<file path="src/rtl/fpu_recode_sched.sv">
`default_nettype none
// =============================================================================
// fpu_recode_sched : round-robin, credit-gated issue into the fixed-latency
//                    FP recode pipeline, with an in-order tagged result FIFO.
// Revision: 1.0
// =============================================================================
module fpu_recode_sched #(
  parameter int LAT               = 2,
  parameter int TAG_W             = 5,
  parameter int QDEPTH            = 4,
  parameter int FPR_WIDTH         = 64,
  parameter int FPR_RECODED_WIDTH = 65
) (
  input  logic                         clk,
  input  logic                         reset,
  input  logic                         req0_val,
  output logic                         req0_rdy,
  input  logic [TAG_W-1:0]             req0_tag,
  input  logic [FPR_WIDTH-1:0]         req0_data,
  input  logic                         req1_val,
  output logic                         req1_rdy,
  input  logic [TAG_W-1:0]             req1_tag,
  input  logic [FPR_WIDTH-1:0]         req1_data,
  output logic [FPR_WIDTH-1:0]         pipe_in,
  input  logic [FPR_RECODED_WIDTH-1:0] pipe_result,
  output logic                         wb_val,
  input  logic                         wb_rdy,
  output logic [TAG_W-1:0]             wb_tag,
  output logic [FPR_RECODED_WIDTH-1:0] wb_data
);
  localparam int                 c_PTR_W  = $clog2(QDEPTH);
  localparam int                 c_CNT_W  = $clog2(QDEPTH + LAT + 1);
  localparam logic [c_CNT_W-1:0] c_QDEPTH = c_CNT_W'(QDEPTH);

  logic [LAT-1:0]               sh_val_q;
  logic [TAG_W-1:0]             sh_tag_q [LAT];
  logic                         last_q, last_d;
  logic [c_PTR_W-1:0]           wr_ptr_q, rd_ptr_q;
  logic [c_CNT_W-1:0]           occ_q, occ_d;
  logic [TAG_W-1:0]             fifo_tag_q  [QDEPTH];
  logic [FPR_RECODED_WIDTH-1:0] fifo_data_q [QDEPTH];

  logic [c_CNT_W-1:0] w_inflight;
  logic               w_credit_ok, w_grant0, w_grant1, w_grant, w_push, w_pop;
  logic [TAG_W-1:0]   w_grant_tag;

  always_comb begin
    w_inflight = '0;
    for (int k = 0; k < LAT; k++) begin
      w_inflight = w_inflight + c_CNT_W'(sh_val_q[k]);
    end
  end

  // Credits count every slot already promised to a result; a pop this cycle
  // only frees a credit once occ_q has actually dropped.
  assign w_credit_ok = (occ_q + w_inflight) < c_QDEPTH;

  // last_q == 1 means port 1 was granted last, so port 0 wins a tie.
  assign w_grant0    = w_credit_ok & req0_val & (~req1_val | last_q);
  assign w_grant1    = w_credit_ok & req1_val & (~req0_val | ~last_q);
  assign w_grant     = w_grant0 | w_grant1;
  assign w_grant_tag = w_grant1 ? req1_tag : req0_tag;

  assign req0_rdy = w_grant0;
  assign req1_rdy = w_grant1;
  assign pipe_in  = w_grant1 ? req1_data : req0_data;

  assign w_push  = sh_val_q[LAT-1];
  assign wb_val  = (occ_q != '0);
  assign w_pop   = wb_val & wb_rdy;
  assign wb_tag  = fifo_tag_q[rd_ptr_q];
  assign wb_data = fifo_data_q[rd_ptr_q];

  always_comb begin
    last_d = last_q;
    if (w_grant0) begin
      last_d = 1'b0;
    end else if (w_grant1) begin
      last_d = 1'b1;
    end
  end

  always_comb begin
    occ_d = occ_q;
    case ({w_push, w_pop})
      2'b10:   occ_d = occ_q + c_CNT_W'(1);
      2'b01:   occ_d = occ_q - c_CNT_W'(1);
      default: occ_d = occ_q;
    endcase
  end

  always_ff @(posedge clk) begin
    if (reset) begin
      sh_val_q <= '0;
      last_q   <= 1'b1;
      wr_ptr_q <= '0;
      rd_ptr_q <= '0;
      occ_q    <= '0;
    end else begin
      sh_val_q[0] <= w_grant;
      for (int k = 1; k < LAT; k++) begin
        sh_val_q[k] <= sh_val_q[k-1];
      end
      last_q <= last_d;
      occ_q  <= occ_d;
      if (w_push) wr_ptr_q <= wr_ptr_q + c_PTR_W'(1);
      if (w_pop)  rd_ptr_q <= rd_ptr_q + c_PTR_W'(1);
    end
  end

  // Datapath storage carries no reset; validity lives in sh_val_q and occ_q.
  always_ff @(posedge clk) begin
    sh_tag_q[0] <= w_grant_tag;
    for (int k = 1; k < LAT; k++) begin
      sh_tag_q[k] <= sh_tag_q[k-1];
    end
    if (w_push) begin
      fifo_tag_q[wr_ptr_q]  <= sh_tag_q[LAT-1];
      fifo_data_q[wr_ptr_q] <= pipe_result;
    end
  end

`ifndef SYNTHESIS
  always_ff @(posedge clk) begin
    if (!reset) begin
      assert (!(w_push && (occ_q == c_QDEPTH) && !w_pop));
    end
  end
`endif

endmodule
`default_nettype wire
</file>
<file path="config.mk">
export PLATFORM = asap7
export DESIGN_NAME = fpu_recode_sched
export DESIGN_NICKNAME = d
export VERILOG_FILES = /design/src/rtl/fpu_recode_sched.sv
export SDC_FILE = /design/constraint.sdc
export NUM_CORES = 1
export LEC_CHECK = 0
export BUFFER_PORTS_ARGS = -buffer_cell BUFx4_ASAP7_75t_R
export CAP_MARGIN = 20
export CORE_UTILIZATION = 55
export CORNER = BC
export CTS_BUF_LIST = BUFx8_ASAP7_75t_R BUFx16f_ASAP7_75t_R
export DETAILED_ROUTE_END_ITERATION = 8
export PLACE_DENSITY = 0.81
export SLEW_MARGIN = 20
export SYNTH_ARGS = -nofsm -noshare
export SYNTH_HDL_FRONTEND = slang
export SYNTH_SLANG_ARGS = --single-unit
export TNS_END_PERCENT = 30
</file>
<file path="constraint.sdc">
# times in ps, capacitances in fF
create_clock -name clk -period 474 [get_ports clk]
set_input_delay 23.7 -clock clk [delete_from_list [all_inputs] [get_ports clk]]
set_output_delay 23.7 -clock clk [all_outputs]
set_load 1 [all_outputs]
</file>
* Word level (Yosys, flattened, before mapping)
Memory sizes are Yosys's and may differ from the RTL's. A register that Yosys moved wholly into a read port is not among the register bits.
Cells that the tools add are included.
** Word-level totals
- Memories :: 3
- RAM bits :: 290
- Flip-flop bits (word level) :: 10
- Latch bits :: 0
- Bits in read-only memories :: 0
** Operators by class
- Muxes and demuxes :: 11
- $mul :: 0
- Reduce and logical (&&, ||, !) cells :: 3
- Div/mod/pow operators :: 0
- Shifts and indexed selects :: 0
- Order comparisons :: 1
- Equal/unequal tests :: 2
- Bitwise operators :: 11
- Add/sub/neg operators :: 6
** Memories
- fifo_data_q :: words 4, bits a word 65, read ports 1, clocked after memory_dff 1, write ports 1, line 41 : logic [FPR_RECODED_WIDTH-1:0] fifo_data_q [QDEPTH];
- fifo_tag_q :: words 4, bits a word 5, read ports 1, clocked after memory_dff 1, write ports 1, line 40 : logic [TAG_W-1:0] fifo_tag_q [QDEPTH];
- sh_tag_q :: words 2, bits a word 5, read ports 2, clocked after memory_dff 0, write ports 2, line 36 : logic [TAG_W-1:0] sh_tag_q [LAT];
** Operator list (number)
- $mux W64 :: 1
- $mux W2 :: 4
- $pmux W3 S2 :: 1
- $and A1 B1 Y1 :: 5
- $mux W5 :: 1
- $add A2 B1 Y2 const B :: 2
- $mux W1 :: 4
- $reduce_bool A2 Y1 :: 2
- $add A3 B1 Y3 const B :: 1
- $add A3 B2 Y3 :: 1
- $lt A3 B3 Y1 const B :: 1
- $not A1 Y1 :: 3
- $or A1 B1 Y1 :: 3
- $reduce_bool A3 Y1 :: 1
- $sub A3 B1 Y3 const B :: 1
- $add A1 B1 Y2 :: 1
- $eq A2 B1 Y1 const B :: 1
- $eq A2 B2 Y1 const B :: 1

* Depth between registers and ports, before layout
Gate-level depths: netlist (run 1).
- Depth in word-level cells :: 7
- Depth in mapped cells :: 7
- Gate-level depth less buffers :: 4

* Worst setup path before layout (run 1)
OpenSTA, ideal clock, no wires.
- Path type :: register -> output
- Start :: register occ_q[0]
- End :: output port pipe_in[63]
- Buffers on the path :: 3
- Data required time :: 450.3 ps
- Stages on the path, launching flop included :: 8
- Path slack :: 274.9 ps
- Arrival :: 175.4 ps
- Cell sequence :: DFFHQNx1 -> BUFx6f -> MAJx2 -> OA21x2 -> BUFx6f -> OAI21x1 -> BUFx6f -> AO21x2
** Between the ends
- Longest elaborated chain between the ends :: 5
** RTL lines
- from (decl) :: line 39 : logic [c_CNT_W-1:0] occ_q, occ_d;
- from (signal assigned) :: line 98 : occ_q <= '0;
- from (signal assigned) :: line 105 : occ_q <= occ_d;
- $add A3 B2 Y3 :: line 56 : assign w_credit_ok = (occ_q + w_inflight) < c_QDEPTH;
- $lt A3 B3 Y1 :: line 56
- $and A1 B1 Y1 (2 in a row) :: line 60 : assign w_grant1 = w_credit_ok & req1_val & (~req0_val | ~last_q);
- $mux W64 :: line 66 : assign pipe_in = w_grant1 ? req1_data : req0_data;
- to (decl) :: line 24 : output logic [FPR_WIDTH-1:0] pipe_in,
No other way between the ends.

* Final worst setup path (run 1)
- Start :: register last_q
- End :: output port pipe_in[14]
** Between the ends
- Longest elaborated chain between the ends :: 4
** RTL lines
- from (decl) :: line 37 : logic last_q, last_d;
- from (signal assigned) :: line 104 : last_q <= last_d;
- $not A1 Y1 :: line 60
- $or A1 B1 Y1 :: line 60
- $and A1 B1 Y1 :: line 60
- $mux W64 :: line 66
No other way between the ends.

==> results of run 1 <==
## cells by family (layout without fill, tap and decap cells)
group,after synthesis,after routing,share of synthesized area (%)
xor+xnor,5,5,0.387
compound gates,640,640,29.4
buf+inv,293,734,8.45
simple gates,453,453,19.2
flops,302,302,42.5
fa+ha+maj,1,1,0.0633
## stage by stage
stage / area [µm²] / hold WS, ps / utilization [%]
3_3_place_gp: 238 / 29.4 / 64.1
2_1_floorplan: 207 / 18.9 / -
6_report: 259 / 3.72 / 69.7
5_1_grt: 259 / 0.228 / 69.7
3_5_place_dp: 239 / 29.2 / 64.4
4_1_cts: 259 / 0.327 / 69.7
## worst max path at each step
| stage | cells past startpoint | end | slack (ps) |
|---|---|---|---|
| 6_report | 5 | pipe_in[14] | 89 |
| 5_1_grt | 5 | pipe_in[7] | 76 |
| 3_5_place_dp | 7 | pipe_in[63] | 160 |
| 3_3_place_gp | 7 | pipe_in[63] | 164 |
| 2_1_floorplan | 7 | pipe_in[63] | 275 |
| 4_1_cts | 5 | pipe_in[63] | 97 |
## metal layers
| metal | share of wire (%) | GRT usage [%] | vias to the layer above |
|---|---|---|---|
| M7 | 0 | 0 | - |
| M6 | 0 | 0 | 2 |
| M5 | 3.3 | 2.87 | 2 |
| M4 | 13 | 5.69 | 183 |
| M3 | 48 | 26.1 | 1046 |
| M2 | 36 | 26.6 | 8479 |
| M1 | - | - | 6444 |
## flip-flops by register name, indices dropped and copies added, names as in the netlist, named ones only
register	cells
rd_ptr_q	2
fifo_tag_q	20
sh_val_q	2
occ_q	3
last_q	1
sh_tag_q	10
fifo_data_q	260
wr_ptr_q	2
## tightest hold or removal path, cell delays in order
cell	delay, ps
BUFx4	16
OA211x2	23
AO21x1	13
## what timing repair did
action	4_1_cts	5_1_grt
setup buffers	0	0
gates resized for setup	0	0
endpoints found under the hold margin	270	1
hold buffers	147	1
## layout by cell type (no fill, tap or decap), drive strengths merged, types with 2 or more instances in the layout
| cell type | Yosys | layout |
|---|---|---|
| BUF | 139 | 561 |
| AO21 | 464 | 464 |
| DFFHQN | 302 | 302 |
| NOR2 | 202 | 202 |
| INV | 154 | 173 |
| AND2 | 140 | 140 |
| OA211 | 139 | 139 |
| NAND2 | 85 | 85 |
| OA21 | 22 | 22 |
| AOI21 | 10 | 10 |
| OR3 | 9 | 9 |
| OR2 | 7 | 7 |
| AND3 | 6 | 6 |
| OAI21 | 3 | 3 |
| XNOR2 | 3 | 3 |
| NAND3 | 2 | 2 |
| XOR2 | 2 | 2 |
## final cells by class
| class | count | area [µm²] |
|---|---|---|
| multi-input cells | 1099 | 102 |
| clock inverters | 19 | 0.919 |
| clock buffers | 46 | 8.05 |
| well taps | 142 | 4.14 |
| fillers | 1828 | 113 |
| flip-flops and latches | 302 | 88.1 |
| repair buffers | 515 | 49.1 |
| inverters | 154 | 6.74 |
## power by group through the flow
stage / Clock [µW] / Sequential (µW) / Combinational, µW
after global placement: 0 / 1450 / 1020
after CTS: 794 / 1430 / 1060
final: 791 / 1420 / 1060
after detailed placement: 0 / 1450 / 1030
after floorplan: 0 / 1430 / 714
after global routing: 824 / 1430 / 1110
==> impl_metrics.py, run 1 <==
metrics = {
    "outcome": {
        "outcome": "complete, no violations",
    },
    "timing": {
        "finalCriticalPeriod_ps": 385,
        "rsz0062_at_grt": "no",
        "hold_viol_final": 0,
        "fin_ws_ps": 89.1,
        "skew_ps": 4.17,
        "period_share_pct": 81.2,
        "tightest_slew_ps": 188,
        "slew-limit-headroom_pct": 41.2,
        "setup_viol": 0,
        "fin_setup_tns_ps": 0,
        "drv_slew": 0,
        "fmax_mhz": 2600,
    },
    "synth": {
        "synth_ff_type": "DFFHQNx1",
        "yosysMostFrequentCell": "AO21x1",
        "yosys.area.top_type_share_pct": 42.5,
        "ys_async_sr_fraction_pct": 0,
        "ys_warn_count": 1,
        "yosys-top-cells-count": "AO21x1 (457), DFFHQNx1 (302), NOR2x1 (202)",
        "synth_top_area_cell": "DFFHQNx1",
        "avgSynthCellArea_um2": 0.122,
        "synthesis.area_um2": 207,
        "ys_seq_elements": 302,
        "yosysSeqAreaShare_pct": 42.5,
        "syn_nets": 1902,
        "synth_area_leaders": "DFFHQNx1 (42%), AO21x1 (19%), NOR2x1 (8.5%)",
        "ys_types": 24,
        "synthCells": 1694,
    },
    "power_and_ir_drop": {
        "powerDensity_mw_per_mm2": 12600,
        "power_frac_clock_pct": 24.2,
        "leakagePower_uw": 0.170,
        "seqPwrFrac_pct": 43.5,
        "sw_frac_of_total_pct": 26.8,
        "p_sw_uw": 879,
        "p_total_uw": 3270,
        "power_frac_comb_pct": 32.3,
        "intPower_uw": 2390,
        "peakVddDrop_v": 0.00344,
    },
    "global_route": {
        "grt_pass1_wl_um": 7600,
        "grt_pass1_vias": 15500,
        "grt_max_degree": 86,
        "grtUsageTotal_pct": 12.6,
        "overflow": 0,
    },
    "worst_setup_path": {
        "critPathTopFamily": "compound AO/OA/AOI/OAI gates",
        "worstSetupPathType": "register to primary output",
        "cp_cell_sequence": "OA21x2 -> OAI21x1 -> BUFx6f -> AO21x1 -> BUFx4",
        "cp_num_buf_inv": 2,
        "r2r-end": "sh_tag_q[0][2]",
        "cp_slowest_cell": "OAI21x1",
        "end_kind": "primary output",
        "worst_path_largest_cell_delay_ps": 75,
        "arrival_ps": 361,
        "startpoint": "last_q",
        "r2r_slack_ps": 186,
        "reg2reg_from": "last_q",
        "reg2reg_depth": 4,
        "required_ps": 450,
        "path_max_fanout": 70,
        "setup.worst_path.start_class": "register",
    },
    "drt": {
        "dr_total_vias": 16200,
        "via_per_inst": 7.10,
        "wl_per_cell_um": 2.12,
        "wl_m2_um": 1720,
        "drcViolationCount": 0,
        "drt-initial-drc-count": 270,
        "firstDrtPassIters": 4,
        "totalWireLength_um": 4830,
        "dr_wl_m3_um": 2330,
        "drtAntennaViolNets": 0,
        "m4_length_um": 619,
    },
    "clock_network": {
        "cts.sinks": 302,
        "insertion_delay_ps": 61,
        "clk_pin_slew_ps": 12,
        "cts-buffers-inserted": 36,
        "htree_levels": 2,
        "clk_path_buf_depth": 3,
        "cts_root_buf": "BUFx8",
        "tritoncts": "built",
    },
    "floorplanning": {
        "core_um2": 372,
        "die_area_um2": 459,
        "die_h_um": 21.4,
        "io_pins": 345,
        "start_util_pct": 55.8,
        "die_x_um": 21.4,
        "rows": 71,
    },
    "layout": {
        "antenna_cells": 0,
        "final_cells": 2277,
        "area_delta_synth_final_pct": 24.9,
        "drive_gt1_share_pct": 41.8,
        "nets": 2316,
    },
    "worst_hold_path": {
        "hold_start": "req1_tag[0]",
        "hold_class": "primary input to register",
        "holdPathStages": 3,
        "min_to": "sh_tag_q[0][0]",
    },
    "run": {
        "cap_violations": 0,
    },
    "place": {
        "dp_hpwl_um": 3120,
        "place.gp.congestion": 0.693,
        "portBuffers": 344,
        "dp_slack_ps": 160,
        "dp_cells": 2064,
    },
}
Power figures use the tool's default switching activity.
==> run 2, diff against run 1 <==
--- a/config.mk
+++ b/config.mk
@@ -7,11 +7,11 @@
 export LEC_CHECK = 0
 export BUFFER_PORTS_ARGS = -buffer_cell BUFx4_ASAP7_75t_R
 export CAP_MARGIN = 20
-export CORE_UTILIZATION = 55
+export CORE_UTILIZATION = 50
 export CORNER = BC
 export CTS_BUF_LIST = BUFx8_ASAP7_75t_R BUFx16f_ASAP7_75t_R
 export DETAILED_ROUTE_END_ITERATION = 8
-export PLACE_DENSITY = 0.81
+export PLACE_DENSITY = 0.78
 export SLEW_MARGIN = 20
 export SYNTH_ARGS = -nofsm -noshare
 export SYNTH_HDL_FRONTEND = slang
==> constraint.sdc (replaced) <==
# times in ps, capacitances in fF
create_clock -name clk -period 330 [get_ports clk]
set_input_delay 16.5 -clock clk [delete_from_list [all_inputs] [get_ports clk]]
set_output_delay 16.5 -clock clk [all_outputs]
set_load 1 [all_outputs]
==> run 2 against run 1 <==
Against the previous run: sequential share of layout area is 1.1 points lower; utilization fell by 4.5 points; critical path depth is 1 higher; cell count grew 6.3%; combinational power is 51% higher; global-route usage decreased by 0.78 points; design area is 3.5% higher; clock skew down 0.053 ps; flip-flop and latch count unchanged; critical endpoint is now pipe_in[63]; largest power group unchanged.
==> impl_metrics.py, run 2 (synthesis results as in run 1) <==
metrics = {
    "drt": {
        "m4_length_um": 661,
        "drt-initial-drc-count": 340,
        "wl_per_cell_um": 2.04,
        "totalWireLength_um": 4930,
        "dr_wl_m3_um": 2420,
        "drtAntennaViolNets": 0,
        "drcViolationCount": 0,
        "via_per_inst": 6.93,
        "dr_total_vias": 16800,
        "firstDrtPassIters": 6,
        "wl_m2_um": 1680,
    },
    "timing": {
        "rsz0062_at_grt": "no",
        "finalCriticalPeriod_ps": 323,
        "drv_slew": 0,
        "fmax_mhz": 3090,
        "skew_ps": 4.12,
        "fin_ws_ps": 6.51,
        "setup_viol": 0,
        "slew-limit-headroom_pct": 49.6,
        "hold_viol_final": 0,
        "tightest_slew_ps": 161,
        "fin_setup_tns_ps": 0,
        "period_share_pct": 98.0,
    },
    "clock_network": {
        "htree_levels": 2,
        "cts-buffers-inserted": 35,
        "tritoncts": "built",
        "cts_root_buf": "BUFx8",
        "clk_pin_slew_ps": 12,
        "cts-resized-gates": 0,
        "cts.sinks": 302,
        "clk_path_buf_depth": 3,
        "insertion_delay_ps": 62,
    },
    "worst_setup_path": {
        "r2r_slack_ps": 81,
        "required_ps": 314,
        "reg2reg_from": "sh_val_q[1]",
        "reg2reg_depth": 7,
        "setup.worst_path.start_class": "register",
        "path_max_fanout": 72,
        "end_kind": "primary output",
        "arrival_ps": 307,
        "r2r-end": "fifo_data_q[2][35]",
        "worstSetupPathType": "register to primary output",
    },
    "worst_hold_path": {
        "hold_start": "pipe_result[33]",
        "hold_class": "primary input to register",
        "min_to": "fifo_data_q[1][33]",
        "holdPathStages": 4,
    },
    "layout": {
        "area_delta_synth_final_pct": 29.3,
        "largest_reg_flops": 260,
        "final_common_cell": "AO21x1",
        "layout_common_cells": "AO21x1 (457), BUFx4 (344), DFFHQNx1 (300), BUFx2 (275), NOR2x1 (202)",
        "drive_gt1_share_pct": 45.2,
        "reg_top3": "fifo_data_q (260), fifo_tag_q (20), sh_tag_q (10)",
        "antenna_cells": 0,
        "nets": 2454,
        "regMostFlops": "fifo_data_q",
    },
    "floorplanning": {
        "die_x_um": 22.4,
        "die_h_um": 22.4,
        "core_um2": 411,
        "rows": 75,
        "start_util_pct": 50.4,
        "die_area_um2": 500,
        "io_pins": 345,
    },
    "run": {
        "cap_violations": 0,
    },
    "place": {
        "dp_hpwl_um": 3210,
        "place.gp.congestion": 0.730,
        "dp_slack_ps": 80.7,
        "portBuffers": 344,
    },
    "global_route": {
        "grt_pass1_wl_um": 7890,
        "use_m4_pct": 5.84,
        "grt_pass1_vias": 16200,
        "overflow": 0,
        "grtUsageTotal_pct": 11.8,
        "grt_use_m3_pct": 24.6,
        "grt_max_degree": 73,
        "busiest_layer": "M3",
        "use_m2_pct": 24.0,
    },
    "power_and_ir_drop": {
        "powerDensity_mw_per_mm2": 17500,
        "leakagePower_uw": 0.176,
        "peakVddDrop_v": 0.00503,
    },
    "outcome": {
        "outcome": "complete, no violations",
    },
}
==> run 2: how the worst max path moves through the flow <==
stage | cells past startpoint | startpoint | endpoint
6_report | 6 | occ_q[0] | pipe_in[63]
3_5_place_dp | 6 | occ_q[0] | pipe_in[47]
4_1_cts | 6 | occ_q[0] | pipe_in[47]
3_3_place_gp | 6 | occ_q[0] | pipe_in[47]
5_1_grt | 6 | occ_q[0] | pipe_in[47]
2_1_floorplan | 7 | occ_q[0] | pipe_in[63]
==> run 2: report_power, final <==
part	internal [µW]	total, µW	switching, µW
sequential	1850	2040	192
combinational	1000	1600	600
clock	550	1030	483
total	3410	4680	1270
==> run 2: metrics by stage <==
step | cell area, µm² | hold WS, ps | cells | utilization, % | power (µW)
after global placement | 240 | 28.9 | 2084 | 58.4 | 3560
after detailed placement | 240 | 28.9 | 2084 | 58.4 | 3570
after global routing | 268 | 0.0331 | 2420 | 65.2 | 4820
after CTS | 268 | 0.0856 | 2417 | 65.2 | 4690
after floorplan | 207 | 11.7 | 1694 | - | 3090
final | 268 | 3.01 | 2420 | 65.2 | 4680
==> run 2: metal layers <==
metal,part of all wire (%),up-vias
M1,-,6717
M2,34,8762
M3,49,1074
M4,13,206
M5,3.4,0
M6,0,0
M7,0,-
==> run 2: what timing repair did <==
item,4_1_cts,5_1_grt
setup buffers,0,0
hold buffers,272,3
hold endpoints to repair,277,5
==> run 2: layout make-up <==
type | instances | area (µm²)
fill | 2030 | 143
clock buffer | 39 | 6.82
sequential | 302 | 88.1
inverter | 154 | 6.74
clock inverter | 22 | 1.06
multi-input combinational | 1099 | 102
timing repair buffer | 654 | 59.0
tap | 150 | 4.37
==> run 2: worst max-delay path: stages, from the launching register on <==
cell and delay (ps):
DFFHQNx1 56, MAJx2 26, NOR3x1 15, BUFx3 47
OA211x2 45, AO21x2 19, BUFx4 18
==> run 3, diff against run 2 <==
==> constraint.sdc (replaced) <==
# times in ps, capacitances in fF
create_clock -name clk -period 330 [get_ports clk]
set_input_delay 16.5 -clock clk [delete_from_list [all_inputs] [get_ports clk]]
set_output_delay 16.5 -clock clk [all_outputs]
set_load 10 [all_outputs]
==> run 3 against run 2 <==
Against the previous run: setup slack lost 5.3 ps; combinational power rose by 34%; sequential power about the same; global-route usage is essentially flat; first-iteration DRC count is 24% higher; cell count is essentially flat; clock skew down 0.66 ps; worst hold slack improved by 0.076 ps; via count shrank 0.24%; clock-buffer cell count rose by 7; critical endpoint is now pipe_in[47]; largest cell class unchanged.
==> impl_metrics.py, run 3 (synthesis results as in run 1) <==
metrics = {
    "outcome": {
        "outcome": "complete, no violations",
    },
    "worst_setup_path": {
        "cp_cell_sequence": "MAJx2 -> OA21x2 -> BUFx4 -> OA211x2 -> AO21x2 -> BUFx4",
        "arrival_ps": 312,
        "end_kind": "primary output",
        "worst_path_most_repeated_cell": "BUFx4",
        "required_ps": 314,
        "setup.worst_path.start_class": "register",
        "worst_path_largest_cell_delay_ps": 54,
        "path_max_fanout": 72,
        "worstSetupPathType": "register to primary output",
        "cp_slowest_cell": "DFFHQNx1",
    },
    "drt": {
        "drtAntennaViolNets": 0,
        "via_per_inst": 6.91,
        "drt-initial-drc-count": 423,
        "dr_total_vias": 16700,
        "drcViolationCount": 0,
        "wl_per_cell_um": 2.04,
        "totalWireLength_um": 4940,
        "firstDrtPassIters": 4,
    },
    "clock_network": {
        "cts-buffers-inserted": 35,
        "cts_root_buf": "BUFx8",
        "clk_pin_slew_ps": 12,
        "tritoncts": "built",
        "clk_path_buf_depth": 3,
        "postCtsSetupBuffers": 0,
        "htree_levels": 2,
        "insertion_delay_ps": 61,
        "cts.sinks": 302,
    },
    "place": {
        "portBuffers": 344,
        "dp_hpwl_um": 3200,
        "place.gp.congestion": 0.738,
        "place_area_um2": 240,
    },
    "layout": {
        "antenna_cells": 0,
        "area_delta_synth_final_pct": 30.0,
        "reg_top3": "fifo_data_q (260), fifo_tag_q (20), sh_tag_q (10)",
        "final_common_cell": "AO21x1",
        "nets": 2454,
        "layout_common_cells": "AO21x1 (457), BUFx4 (345), DFFHQNx1 (300), BUFx2 (275), NOR2x1 (202)",
        "final_area_um2": 270,
        "drive_gt1_share_pct": 45.4,
        "final_util_pct": 65.6,
        "largest_reg_flops": 260,
        "regMostFlops": "fifo_data_q",
    },
    "timing": {
        "setup_viol": 0,
        "drv_slew": 0,
        "skew_ps": 3.46,
        "tightest_slew_ps": 162,
        "slew-limit-headroom_pct": 49.4,
        "fin_setup_tns_ps": 0,
        "rsz0062_at_grt": "no",
        "fmax_mhz": 3040,
        "period_share_pct": 99.6,
        "hold_viol_final": 0,
        "finalCriticalPeriod_ps": 329,
    },
    "floorplanning": {
        "io_pins": 345,
        "start_util_pct": 50.4,
        "core_um2": 411,
        "die_h_um": 22.4,
        "die_x_um": 22.4,
        "rows": 75,
        "die_area_um2": 500,
    },
    "global_route": {
        "grt_pass1_vias": 16200,
        "grt_pass1_wl_um": 7830,
        "grtUsageTotal_pct": 11.7,
        "grt_max_degree": 73,
        "overflow": 0,
    },
    "power_and_ir_drop": {
        "leakagePower_uw": 0.178,
        "powerDensity_mw_per_mm2": 19800,
        "p_total_uw": 5340,
        "peakVddDrop_v": 0.00741,
    },
    "worst_hold_path": {
        "hold_class": "primary input to register",
    },
    "run": {
        "cap_violations": 0,
    },
}
[run 3: final cells by class]
class	instances	area (µm²)
Tap cell	150	4.37
Clock inverter	14	0.685
Fill cell	2057	142
Timing Repair Buffer	654	59.3
Sequential cell	302	88.1
Multi-Input combinational cell	1099	102
Clock buffer	46	8.34
Inverter	154	6.74
[run 3: what timing repair did]
action / 4_1_cts / 5_1_grt
hold buffers: 272 / 3
endpoints found under the hold margin: 277 / 4
resized for setup: 2 / 3
setup endpoints to repair: 42 / 48
[run 3: worst max-delay path: cells and delay by family (launching register included)]
kind	cells	cell delay, ps
buffers and inverters	2	63
adder cells (fa/ha/maj)	1	29
flip-flops	1	54
AO/OA/AOI/OAI	3	76
[run 3: final timing paths]
check | startpoint | to | slack [ps] | cells after the start
worst max register to register | sh_val_q[1] | fifo_data_q[2][46] | 87 | 7
worst max-delay path | occ_q[0] | pipe_in[47] | 1 | 6
worst min register to register | sh_tag_q[0][1] | sh_tag_q[0][6] | 28 | 1
worst min-delay path | pipe_result[35] | fifo_data_q[1][35] | 3 | 4
[run 3: per-stage QoR]
step / instances / setup WS (ps) / hold WS [ps]
finish: 2419 / 1.20 / 3.09
global route: 2419 / 1.78 / 0.113
CTS: 2416 / 5.91 / 0.00826
detailed placement: 2084 / 63.3 / 28.8
global placement: 2084 / 68.3 / 28.8
floorplan: 1694 / 115 / 11.7
[run 3: where the power goes]
part	switching (µW)	internal [µW]	leakage, µW
sequential	193	1850	0.0481
clock	490	665	0.00766
combinational	1140	1000	0.122
total	1820	3520	0.178
[run 3: per-layer routing]
layer | global-route usage [%] | routed length [µm] | vias up
M1 | - | - | 6716
M2 | 24.8 | 1740 | 8737
M5 | 2.87 | 168 | 2
M3 | 24.2 | 2380 | 1066
M7 | 0 | 0 | -
M4 | 5.29 | 647 | 198
M6 | 0.0496 | 1 | 0
